[config.mk]
export PLATFORM = asap7
export DESIGN_NAME = tdc_hit_encoder
export DESIGN_NICKNAME = d
export VERILOG_FILES = /design/src/rtl/tdc_hit_encoder.sv
export SDC_FILE = /design/constraint.sdc
export NUM_CORES = 1
export LEC_CHECK = 0
export BUFFER_PORTS_ARGS = -buffer_cell BUFx2_ASAP7_75t_R
export CORE_AREA = 1 1 26.5 26.7
export CORNER = BC
export CTS_CLUSTER_SIZE = 16
export DETAILED_ROUTE_END_ITERATION = 16
export DIE_AREA = 0 0 27.5 27.7
export PLACE_DENSITY = 0.69
export SYNTH_ARGS = -nofsm -noshare
export SYNTH_HDL_FRONTEND = slang
export SYNTH_SLANG_ARGS = --single-unit
[constraint.sdc]
# times in ps, capacitances in fF
create_clock -name clk -period 490 [get_ports clk]
set_clock_uncertainty 10 [all_clocks]
set_input_delay 24.5 -clock clk [delete_from_list [all_inputs] [get_ports clk]]
set_output_delay 24.5 -clock clk [all_outputs]
set_load 5 [all_outputs]
[src/rtl/tdc_hit_encoder.sv]
// Fine-time TDC readout: edge finder on 32-sample phase words,
// timestamping and a two-write event FIFO with drop accounting.
module tdc_hit_encoder #(
  parameter int COARSE_W   = 16,
  parameter int FIFO_DEPTH = 16,
  parameter int DROP_W     = 8
) (
  input  logic                clk,
  input  logic                rst_n,
  input  logic                en,
  input  logic [31:0]         din,
  output logic [COARSE_W+6:0] ev_data,
  output logic                ev_valid,
  input  logic                ev_ready,
  output logic                ovf,
  output logic [DROP_W-1:0]   drop_cnt
);

  localparam int EW  = COARSE_W + 7;
  localparam int AW  = $clog2(FIFO_DEPTH);
  localparam int CW  = AW + 1;
  localparam int DW1 = DROP_W + 1;

  logic [COARSE_W-1:0] r_coarse;
  logic                r_prev_bit;
  logic [31:0]         r_cap_din;
  logic                r_cap_en;
  logic                r_cap_prev;
  logic [COARSE_W-1:0] r_cap_coarse;

  always_ff @(posedge clk or negedge rst_n) begin
    if (!rst_n) begin
      r_coarse     <= '0;
      r_prev_bit   <= 1'b0;
      r_cap_din    <= '0;
      r_cap_en     <= 1'b0;
      r_cap_prev   <= 1'b0;
      r_cap_coarse <= '0;
    end else begin
      r_coarse     <= r_coarse + COARSE_W'(1);
      r_prev_bit   <= din[31];
      r_cap_din    <= din;
      r_cap_en     <= en;
      r_cap_prev   <= r_prev_bit;
      r_cap_coarse <= r_coarse;
    end
  end

  function automatic logic [4:0] lsb_idx(
    input logic [31:0] v
  );
    logic [4:0] idx;
    idx = '0;
    for (int i = 31; i >= 0; i--)
      if (v[i]) idx = 5'(i);
    return idx;
  endfunction

  logic [31:0]   w_prev_vec;
  logic [31:0]   w_rise;
  logic [31:0]   w_fall;
  logic          w_has_r;
  logic          w_has_f;
  logic [4:0]    w_idx_r;
  logic [4:0]    w_idx_f;
  logic [EW-1:0] w_ev_r;
  logic [EW-1:0] w_ev_f;
  logic [EW-1:0] w_first;
  logic [EW-1:0] w_second;
  logic [1:0]    w_need;

  // s[i-1] for every bit; bit 0 looks back into the previous word
  assign w_prev_vec = {r_cap_din[30:0], r_cap_prev};
  assign w_rise  = r_cap_din & ~w_prev_vec;
  assign w_fall  = ~r_cap_din & w_prev_vec;
  assign w_has_r = r_cap_en & (|w_rise);
  assign w_has_f = r_cap_en & (|w_fall);
  assign w_idx_r = lsb_idx(w_rise);
  assign w_idx_f = lsb_idx(w_fall);
  assign w_ev_r  = {|(w_rise & (w_rise - 32'd1)),
                    1'b1, r_cap_coarse, w_idx_r};
  assign w_ev_f  = {|(w_fall & (w_fall - 32'd1)),
                    1'b0, r_cap_coarse, w_idx_f};

  always_comb begin
    w_first  = '0;
    w_second = '0;
    w_need   = 2'd0;
    unique case (1'b1)
      (w_has_r && w_has_f): begin
        w_need = 2'd2;
        if (w_idx_r < w_idx_f) begin
          w_first  = w_ev_r;
          w_second = w_ev_f;
        end else begin
          w_first  = w_ev_f;
          w_second = w_ev_r;
        end
      end
      (w_has_r && !w_has_f): begin
        w_need  = 2'd1;
        w_first = w_ev_r;
      end
      (!w_has_r && w_has_f): begin
        w_need  = 2'd1;
        w_first = w_ev_f;
      end
      default: w_need = 2'd0;
    endcase
  end

  logic [EW-1:0] r_mem [FIFO_DEPTH];
  logic [AW-1:0] r_wptr;
  logic [AW-1:0] r_rptr;
  logic [CW-1:0] r_count;
  logic          w_pop;
  logic [CW-1:0] w_free;
  logic [1:0]    w_nwr;
  logic [1:0]    w_ndrop;
  logic [DW1-1:0] w_drop_sum;

  assign ev_valid = (r_count != '0);
  assign w_pop    = ev_valid & ev_ready;
  // a slot freed by this cycle's pop is reusable by this cycle's push
  assign w_free   = CW'(FIFO_DEPTH) - r_count + CW'(w_pop);
  assign w_nwr    = (CW'(w_need) <= w_free) ? w_need : w_free[1:0];
  assign w_ndrop  = w_need - w_nwr;
  assign w_drop_sum = {1'b0, drop_cnt} + DW1'(w_ndrop);
  assign ev_data  = ev_valid ? r_mem[r_rptr] : '0;

  always_ff @(posedge clk) begin
    if (w_nwr != 2'd0)
      r_mem[r_wptr] <= w_first;
    if (w_nwr == 2'd2)
      r_mem[r_wptr + AW'(1)] <= w_second;
  end

  always_ff @(posedge clk or negedge rst_n) begin
    if (!rst_n) begin
      r_wptr   <= '0;
      r_rptr   <= '0;
      r_count  <= '0;
      ovf      <= 1'b0;
      drop_cnt <= '0;
    end else begin
      r_wptr  <= r_wptr + AW'(w_nwr);
      r_rptr  <= r_rptr + AW'(w_pop);
      r_count <= r_count + CW'(w_nwr) - CW'(w_pop);
      if (w_ndrop != 2'd0) begin
        ovf <= 1'b1;
        if (w_drop_sum[DROP_W])
          drop_cnt <= '1;
        else
          drop_cnt <= w_drop_sum[DROP_W-1:0];
      end
    end
  end

endmodule

Word level (Yosys, flattened, before mapping)
Memories as Yosys holds them, arrays and structs flattened.
Index checks and enable logic that the tools add are counted.

word-level totals
  register bits after elaboration = 89
  memory bits (writable) = 368
  output and inout port bits = 33
  word-level logic and storage cells = 125
  memories = 1

memory list
  name   words  width  rd ports  clocked after memory_dff  wr ports  line  source
  r_mem  16     23     1         0                         2         112   logic [EW-1:0] r_mem [FIFO_DEPTH];

operators by class
  $add $sub $neg = 12
  $lt $le $gt $ge = 2
  equality and inequality tests = 1
  mux-type cells = 76
  bitwise logic cells = 9
  reduce and logical (&&, ||, !) cells = 13

operator list
  cell                     count
  $mux W5                  64
  $and A32 B32 Y32         4
  $reduce_or A32 Y1        4
  $mux W23                 4
  $pmux W23 S3             1
  $not A32 Y32             2
  $sub A32 B1 Y32 const B  2
  $add A16 B1 Y16 const B  1
  $add A8 B2 Y9            1
  $mux W8                  1
  $add A5 B1 Y5            1
  $add A5 B2 Y5            1
  $le A2 B5 Y1             1
  $lt A5 B5 Y1             1
  $reduce_bool A5 Y1       1
  $sub A5 B1 Y5            1
  $sub A5 B5 Y5 const A    1
  $add A4 B1 Y4            1
  $add A4 B1 Y4 const B    1
  $add A4 B2 Y4            1
  $mux W1                  4
  $pmux W2 S2              1
  $reduce_bool A2 Y1       2
  $and A1 B1 Y1            3
  6 further kinds          9

Depth between registers and ports, before layout
Gate-level depths: netlist (run 1).

  word-level depth = 37
  gate-level depth with buffers = 18
  depth with buffers taken out = 15

Worst setup path before layout (run 1)
OpenSTA, ideal clock, no wires.

  kind = register -> register
  from = register r_cap_din[2]
  to = memory r_mem[15][21] (netlist name)
  arrival = 405.4 ps
  required time = 464.7 ps
  setup slack = 59.2 ps
  stages on the path, launching flop included = 17
  path buffers = 3
  period minus slack after synthesis = 430.8 ps
  path through = DFFASRHQNx1 INVx1 OR3x1 AOI22x1 AND4x1 BUFx6f AO21x1 BUFx6f OR2x2 BUFx3 AO21x1 NOR2x1 FAx1 NOR2x1 OA21x2 INVx1 OA222x2

RTL lines
  item                    line  source
  start, declared         26    logic [31:0] r_cap_din;
  start signal, assigned  42    r_cap_din <= din;
  end, declared           112

Worst setup path after layout (run 1)
  from = register r_rptr[1]
  to = output port ev_data[6]

on the way
  longest elaborated chain between the ends = 2

RTL lines
  item                    line  source
  start, declared         114   logic [AW-1:0] r_rptr;
  start signal, assigned  147   r_rptr <= r_rptr + AW'(w_pop);
  $mem_v2 Z16 W23         n/a
  $mux W23                129   assign ev_data = ev_valid ? r_mem[r_rptr] : '0;
  end, declared           12    output logic [COARSE_W+6:0] ev_data,

No other way between the ends.

==> results of run 1 <==
-- kinds of logic (layout without fill, tap and decap cells) --
kind of cell	count (synthesis)	after routing	share of synthesized area (%)
AOI/OAI and AO/OA	786	786	25.09
xor gates and xnor gates	24	24	1.095
adders and majority gates	5	5	0.2685
buffers and inverters	487	652	8.435
DFF	456	456	39.85
other	1	88	0.01239
and+or+nand+nor	1007	1007	25.25
-- metal layers --
| metal | GRT usage, % | routed length [microns] |
|---|---|---|
| M2 | 29.49 | 3022 |
| M3 | 26.88 | 4097 |
| M4 | 2.216 | 820 |
| M5 | 1.540 | 139 |
| M6 | 0 | 0 |
| M7 | 0 | 3 |
-- cell type report --
type	instances	area, sq um
tie	88	3.849
fill	3327	261.0
multi-input combinational	1822	182.5
tap	236	6.882
timing repair buffer	331	26.54
sequential	456	140.7
clock buffer	44	11.15
inverter	274	12.01
clock inverter	3	0.9040
-- sequential cells by signal, indices dropped and copies added, names as in the netlist --
| signal | flops |
|---|---|
| r_mem | 368 |
| r_cap_din | 32 |
| r_cap_coarse | 16 |
| r_coarse | 16 |
| drop_cnt | 8 |
| r_count | 5 |
| r_rptr | 4 |
| r_wptr | 4 |
| ovf | 1 |
| r_cap_en | 1 |
| r_cap_prev | 1 |
-- placed cells by master (no fill, tap or decap), drive strengths merged --
cell type and instances:
AND2 104, AND3 64, AND4 19, AND5 1, AO21 320, AO211 1, AO22 8, AO221 68
AO222 11, AO31 5, AO32 7, AO33 2, AOI21 10, AOI211 2, AOI22 12, AOI221 1
BUF 375, CKINVDC 2, DFFASRHQN 88, DFFHQN 368, FA 4, INV 275, MAJ 1, NAND2 267
NOR2 328, OA21 60, OA211 207, OA22 1, OA221 1, OA222 19, OA31 5, OAI21 17
OAI22 29, OR2 53, OR3 154, OR4 13, OR5 4, TIEHI 88, XNOR2 19, XOR2 5
-- metrics by stage --
step	cells	utilization, %
floorplan	2853	-
CTS	3252	59.54
detailed placement	3003	55.39
finish	3254	59.56
global route	3254	59.56
global placement	3003	55.39
-- worst paths after layout --
| check | slack [ps] | startpoint | to |
|---|---|---|---|
| setup / recovery | 24 | r_rptr[1] | ev_data[6] |
| hold / removal | 4 | din[31] | r_cap_din[31] |
| setup reg to reg | 30 | r_cap_din[2] | r_mem[15][21] |
| hold reg to reg | 24 | r_coarse[7] | r_cap_coarse[7] |
| max in group asynchronous | 410 | rst_n | r_rptr[2] |
| min in group asynchronous | 4 | rst_n | drop_cnt[6] |
-- critical path, stage by stage, from the launching register on --
cell	delay [ps]
DFFASRHQNx1	84
BUFx24	42
OA211x2	65
OR3x1	23
AND3x1	14
OA21x2	18
BUFx2	19
-- repair_timing --
| action | 4_1_cts | 5_1_grt |
|---|---|---|
| endpoints found under the hold margin | 78 | 0 |
| hold buffers | 202 | 0 |
| setup buffers | 0 | 2 |
| gates resized for setup | 0 | 0 |
| setup endpoints to repair | 0 | 1 |
-- where the power goes --
| group | leakage [uW] | internal, uW | switching [uW] |
|---|---|---|---|
| combinational | 0.157 | 1820 | 1700 |
| sequential | 0.0691 | 2300 | 425 |
| clock | 0.0114 | 637 | 531 |
| total | 0.237 | 4760 | 2660 |
==> run_results.csv, run 1 <==
group,metric,value,unit
cells_and_area,drive_gt1_share,30.09,%
route,drc,0,
grt,grt_max_degree,146,
grt,first_global_vias,22959,
timing,finalCritPeriodShare,95.03,%
status,status,"complete, no violations",
cells_and_area,antenna-diode-count,0,
route,viasPerCell,7.967,
route,wl_per_cell,2.484,microns
timing,tns,0,ps
clock_network,htreeDepth,2,
die,initial_core_util,54.68,%
clock_network,root_buffer,"BUFx8",
setup_path,cp-end-kind,"primary output",
die,dieWidth,27.50,microns
setup_path,r2r_cells,14,
synthesis,async_reset_ff_share,19.30,%
die,rows,94,
setup_path,crit_type,"reg2out",
timing,setup-violations-final,0,
clock_network,clkTransAtPathRegs,12,ps
route,ant_nets,0,
run,maxCapViolations,0,
clock_network,numCtsBuffers,34,
timing,setup_ws,24.35,ps
timing,tightest_slew,283.9,ps
timing,fmax,2148,MHz
pwr,power,7412,uW
die,die_h,27.70,microns
route,drt_iter0_markers,741,
pwr,ir_worst_vdd,7.818,mV
synthesis,synth-main-ff-cell,"DFFHQNx1",
synthesis,netlist_instances,2766,
clock_network,cts_buffer_depth,3,
synthesis,yosys_warnings,1,
timing,rsz0062_at_grt,"no",
synthesis,synth_area_leaders,"DFFHQNx1 30%, DFFASRHQNx1 9.5%, NOR2x1 8.0%",
route,drtPass1Iterations,4,
synthesis,synth_seq_cells,456,
placed_design,hpwl,5191,microns
route,num_vias,25923,
route,routed_wl,8083,microns
placed_design,dp_worst_setup_slack,20.27,ps
worst_hold_path,hold_path_depth,6,
clock_network,tritoncts,"done",
grt,overflow,0,
synthesis,synth.distinct_cells,53,
timing,relSlewSlack,11.27,%
setup_path,required,456,ps
setup_path,critPathLaunchType,"flop",
setup_path,crit_fanout,145,
cells_and_area,syn2layout_area_growth,8.931,%
clock_network,cts_sinks,456,
synthesis,synth_top_cell_area_share,30.40,%
cells_and_area,nNetsFinal,3047,
die,dieArea,761.8,sq um
timing,drv_slew,0,
synthesis,synth_most_common_cell,"DFFHQNx1",
timing,fin_crit,465.7,ps
timing,finalHoldViolations,0,
synthesis,seq_area_frac_synth,39.85,%
clock_network,insertion_delay,71,ps
setup_path,cp_data_arrival_time,431,ps
grt,grt_pass1_wl,12280,microns
synthesis,syn_area,353.0,sq um
placed_design,io_buffers,68,
die,ios,69,
placed_design,placed_cell_area,357.5,sq um
cells_and_area,design_area,384.5,sq um
synthesis,yosysTopAreaCell,"DFFHQNx1",
timing,timing.hold.ws,4.172,ps
pwr,powerDensity,19280,nW/um^2
placed_design,gp_congestion,0.6005,
pwr,p_leak,0.2372,uW
synthesis,synth_common_cells,"368 x DFFHQNx1, 324 x NOR2x1, 318 x AO21x1, 273 x INVx1, 267 x NAND2x1",
synthesis,postSynthAreaPerCell,0.1276,sq um
die,core_area,645.5,sq um
worst_hold_path,hp-class,"in2reg",
grt,grt_usage,12.44,%
Note: power is estimated with default switching activity, not from simulation.
==> run 2, diff against run 1 <==
--- a/config.mk
+++ b/config.mk
@@ -11,7 +11,7 @@
 export CTS_CLUSTER_SIZE = 16
 export DETAILED_ROUTE_END_ITERATION = 16
 export DIE_AREA = 0 0 27.5 27.7
-export PLACE_DENSITY = 0.69
+export PLACE_DENSITY = 0.84
 export SYNTH_ARGS = -nofsm -noshare
 export SYNTH_HDL_FRONTEND = slang
 export SYNTH_SLANG_ARGS = --single-unit
==> run_results.csv, run 2 (synthesis gave the netlist of run 1 again) <==
group,metric,value,unit
status,status,"complete, no violations",
route,viasPerCell,8.196,
clock_network,insertion_delay,73,ps
setup_path,cp_data_arrival_time,525,ps
cells_and_area,reg_top3,"r_mem x368, r_cap_din x32",
cells_and_area,layout.cells.most_common_list,"368 x DFFHQNx1, 324 x NOR2x1, 318 x AO21x1",
timing,finalCritPeriodShare,97.19,%
die,core_area,645.5,sq um
die,ios,69,
worst_hold_path,hp-class,"in2async",
route,ant_nets,0,
pwr,power,7384,uW
die,initial_core_util,54.68,%
route,drc,0,
setup_path,cp-end-kind,"flop",
clock_network,root_buffer,"BUFx8",
grt,grt_max_degree,96,
clock_network,htreeDepth,2,
clock_network,tritoncts,"done",
route,routed_wl,8279,microns
die,die_h,27.70,microns
pwr,p_leak,0.2363,uW
pwr,ir_worst_vdd,7.793,mV
clock_network,cts_sinks,456,
route,drtPass1Iterations,7,
timing,rsz0062_at_grt,"no",
setup_path,required,539,ps
cells_and_area,top_register,"r_mem",
clock_network,cts_resized,0,
grt,first_global_vias,23654,
grt,grt_pass1_wl,12590,microns
clock_network,clkTransAtPathRegs,12,ps
placed_design,hpwl,5115,microns
route,num_vias,26619,
grt,grt_usage,12.67,%
route,wl_per_cell,2.549,microns
cells_and_area,nNetsFinal,3038,
grt,overflow,0,
pwr,powerDensity,19240,nW/um^2
timing,setup-violations-final,0,
placed_design,io_buffers,68,
setup_path,critPathLaunchType,"flop",
cells_and_area,mostFrequentLayoutCell,"DFFHQNx1",
clock_network,numCtsBuffers,34,
timing,fmax,2100,MHz
run,maxCapViolations,0,
die,dieArea,761.8,sq um
timing,tns,0,ps
timing,finalHoldViolations,0,
clock_network,postCtsSetupRepairBufs,0,
setup_path,crit_fanout,29,
die,dieWidth,27.50,microns
timing,drv_slew,0,
cells_and_area,largest_reg_flops,368,
route,drt_iter0_markers,857,
cells_and_area,drive_gt1_share,29.95,%
cells_and_area,syn2layout_area_growth,8.724,%
die,rows,94,
placed_design,gp_congestion,0.6180,
timing,fin_crit,476.2,ps
cells_and_area,postLayoutCoreUtil,59.45,%
timing,relSlewSlack,42.54,%
cells_and_area,antenna-diode-count,0,
setup_path,crit_type,"reg2reg",
clock_network,cts_buffer_depth,3,
timing,tightest_slew,183.9,ps
## run 2: cell count changes in the layout (fill, tap and decap cells not counted)
cell and change:
BUFx3 -15, BUFx2 +5, BUFx6f +5, CKINVDCx12 +2, BUFx24 -1, CKINVDCx16 -1
CKINVDCx5p33 -1, INVx3 +1, INVx8 -1
## run 2: report_power, final
part	internal [uW]	total, uW	switching [uW]
combinational	1730	3450	1710
sequential	2300	2730	431
clock	669	1210	537
total	4700	7380	2680
## run 2: worst paths after layout
kind                            slack, ps           from               to  cells after the start
worst min register to register         23    r_coarse[6]  r_cap_coarse[6]                      1
max in group asynchronous             368          rst_n      drop_cnt[4]                      7
min in group clk                       11       ev_ready       r_count[1]                      6
worst max register to register         14  r_cap_din[14]    r_mem[14][16]                     13
worst max-delay path                   14  r_cap_din[14]    r_mem[14][16]                     13
worst min-delay path                    2          rst_n     r_coarse[15]                      6
## run 2: repair_timing
item                                    in CTS  in global routing
endpoints found under the setup margin       0                  0
hold endpoints to repair                   125                  0
hold buffers                               205                  0
## run 2: critical path, cell delays in order, from the launching register on
cell	delay, ps
DFFASRHQNx1	63
INVx1	32
OR3x1	40
AOI22x1	18
AND4x1	46
NOR2x2	21
NAND2x1	28
BUFx3	29
OR2x2	31
NAND2x1	15
AND3x2	34
BUFx6f	27
NOR2x1	15
AO21x1	14
## run 2: per-layer routing
metal  wire (microns)  track usage (%)
M2               2659            28.23
M3               4295            27.98
M4               1077            2.437
M5                235            2.575
M6                 12          0.08081
M7                  0                0
## run 2: layout make-up
cell class              instances  area [sq um]
fillers                      2911         261.8
multi-input cells            1822         182.5
flip-flops and latches        456         140.7
repair buffers                322         25.30
inverters                     274         12.01
clock buffers                  47         11.74
well taps                     236         6.882
tie cells                      88         3.849
clock inverters                 3        0.8311
## run 2: stage by stage
stage	instances	cell area [sq um]	hold slack, ps	setup WS [ps]
finish	3248	383.8	2.340	13.78
global route	3248	383.8	0.4558	7.060
CTS	3248	383.8	0.8486	30.95
detailed placement	2993	356.2	15.61	33.31
global placement	2993	356.2	15.53	43.21
floorplan	2853	356.8	-2.404	59.24
==> run 3, diff against run 2 <==
--- a/config.mk
+++ b/config.mk
@@ -11,6 +11,7 @@
 export CTS_CLUSTER_SIZE = 16
 export DETAILED_ROUTE_END_ITERATION = 16
 export DIE_AREA = 0 0 27.5 27.7
+export HOLD_SLACK_MARGIN = 12.0
 export PLACE_DENSITY = 0.84
 export SYNTH_ARGS = -nofsm -noshare
 export SYNTH_HDL_FRONTEND = slang
==> run_results.csv, run 3 (synthesis gave the netlist of run 1 again) <==
group,metric,value,unit
clock_network,tritoncts,"done",
setup_path,crit-reg2reg-launch,"r_cap_din[14]",
clock_network,cts_sinks,456,
cells_and_area,mostFrequentLayoutCell,"DFFHQNx1",
setup_path,critical-path-max-stage-delay,62,ps
clock_network,root_buffer,"BUFx8",
clock_network,insertion_delay,74,ps
setup_path,crit_fanout,16,
placed_design,gp_congestion,0.6180,
pwr,ir_worst_vdd,7.786,mV
setup_path,cp_cell_sequence,"INVx1 -> OR3x1 -> AOI22x1 -> AND4x1 -> AO21x1 -> OR2x2 -> AO21x1 -> NOR2x1 -> FAx1 -> OR3x1 -> BUFx3 -> AND2x2 -> AO21x1",
grt,first_global_vias,24088,
timing,finalCritPeriodShare,96.89,%
die,rows,94,
timing,tns,0,ps
setup_path,required,540,ps
status,status,"complete, no violations",
timing,timing.hold.ws,16.46,ps
cells_and_area,layout.cells.most_common_list,"368 x DFFHQNx1, 324 x NOR2x1, 320 x BUFx2",
timing,rsz0062_at_grt,"no",
setup_path,crit_type,"reg2reg",
placed_design,hpwl,5115,microns
setup_path,critPathLaunchType,"flop",
cells_and_area,drive_gt1_share,30.77,%
route,viasPerCell,8.172,
setup_path,crit_slowest_cell,"DFFASRHQNx1",
clock_network,clkTransAtPathRegs,12,ps
route,drc,0,
cells_and_area,final_cells,3284,
timing,relSlewSlack,42.99,%
cells_and_area,largest_reg_flops,368,
clock_network,htreeDepth,2,
clock_network,cts_buffer_depth,3,
setup_path,crit_top_cell,"AO21x1",
grt,grt_pass1_wl,12700,microns
worst_hold_path,hp-class,"in2async",
setup_path,ff2ff_setup_slack,15,ps
pwr,powerDensity,19120,nW/um^2
route,drt_iter0_markers,873,
cells_and_area,top_register,"r_mem",
clock_network,cts_resized,0,
die,die_h,27.70,microns
placed_design,io_buffers,68,
timing,fmax,2106,MHz
grt,overflow,0,
clock_network,numCtsBuffers,34,
die,dieArea,761.8,sq um
route,wl_per_cell,2.536,microns
cells_and_area,reg_top3,"r_mem x368, r_cap_din x32",
timing,fin_crit,474.7,ps
cells_and_area,fill_cells,2860,
grt,grt_max_degree,96,
setup_path,r2r_cells,13,
die,initial_core_util,54.68,%
route,routed_wl,8327,microns
grt,grt_usage,12.78,%
run,maxCapViolations,0,
die,ios,69,
setup_path,r2r-end,"r_mem[15][19]",
cells_and_area,antenna-diode-count,0,
die,core_area,645.5,sq um
route,ant_nets,0,
cells_and_area,nNetsFinal,3074,
placed_design,dp_cells,2993,
route,num_vias,26837,
cells_and_area,syn2layout_area_growth,9.468,%
setup_path,cp_data_arrival_time,524,ps
timing,tightest_slew,182.4,ps
timing,finalHoldViolations,0,
pwr,p_leak,0.2379,uW
timing,setup-violations-final,0,
die,dieWidth,27.50,microns
route,drtPass1Iterations,5,
setup_path,cp-end-kind,"flop",
timing,drv_slew,0,
[run 3: cell count changes in the layout (fill, tap and decap cells not counted), sizes merged]
| cell | delta |
|---|---|
| BUF | +36 |
[run 3: timing repair]
action,in CTS,in global routing
hold endpoints to repair,127,0
hold buffers,241,0
setup buffers,0,0
[run 3: where the power goes]
part | internal [uW] | switching [uW]
Sequential | 2300 | 432
Combinational | 1740 | 1710
Clock | 669 | 536
[run 3: layout make-up]
class                   instances  area [sq um]  area share, %
clock buffers                  47         11.74          3.038
clock inverters                 3        0.8311         0.2151
inverters                     274         12.01          3.109
multi-input cells            1822         182.5          47.23
flip-flops and latches        456         140.7          36.41
well taps                     236         6.882          1.781
tie cells                      88         3.849         0.9962
repair buffers                358         27.92          7.226
[run 3: critical path: cells and delay by family (launching register included)]
kind,cells,cell delay [ps]
and+or+nand+nor,6,186
AOI/OAI and AO/OA,4,77
buffers and inverters,2,62
DFF,1,62
adders and majority gates,1,48
[run 3: how the worst max path moves through the flow]
stage                          endpoint  depth (start not counted)     startpoint
final                     r_mem[15][19]                         13  r_cap_din[14]
after global routing      r_mem[15][16]                         13  r_cap_din[14]
after CTS                 r_mem[15][20]                         13  r_cap_din[14]
after detailed placement  r_mem[15][19]                         13  r_cap_din[14]
after global placement    r_mem[15][15]                         13  r_cap_din[23]
after floorplan           r_mem[15][21]                         16   r_cap_din[2]
[run 3: routing by layer]
| metal | GRT usage, % | routed length [microns] | up-vias |
|---|---|---|---|
| M1 | - | - | 9865 |
| M2 | 28.40 | 2643 | 14458 |
| M6 | 0.08081 | 16 | 0 |
| M3 | 28.12 | 4308 | 2238 |
| M4 | 2.598 | 1117 | 267 |
| M5 | 2.653 | 240 | 9 |
| M7 | 0 | 0 | - |
[run 3: metrics by stage]
step                area [sq um]  util, %  total power (uW)  worst slack, ps
floorplan                  356.8        -              5701            59.24
global placement           356.2    55.19              6072            43.21
detailed placement         356.2    55.19              6122            33.31
CTS                        386.4    59.86              7340            30.95
global route               386.4    59.86              7573            6.958
finish                     386.4    59.86              7386            15.26
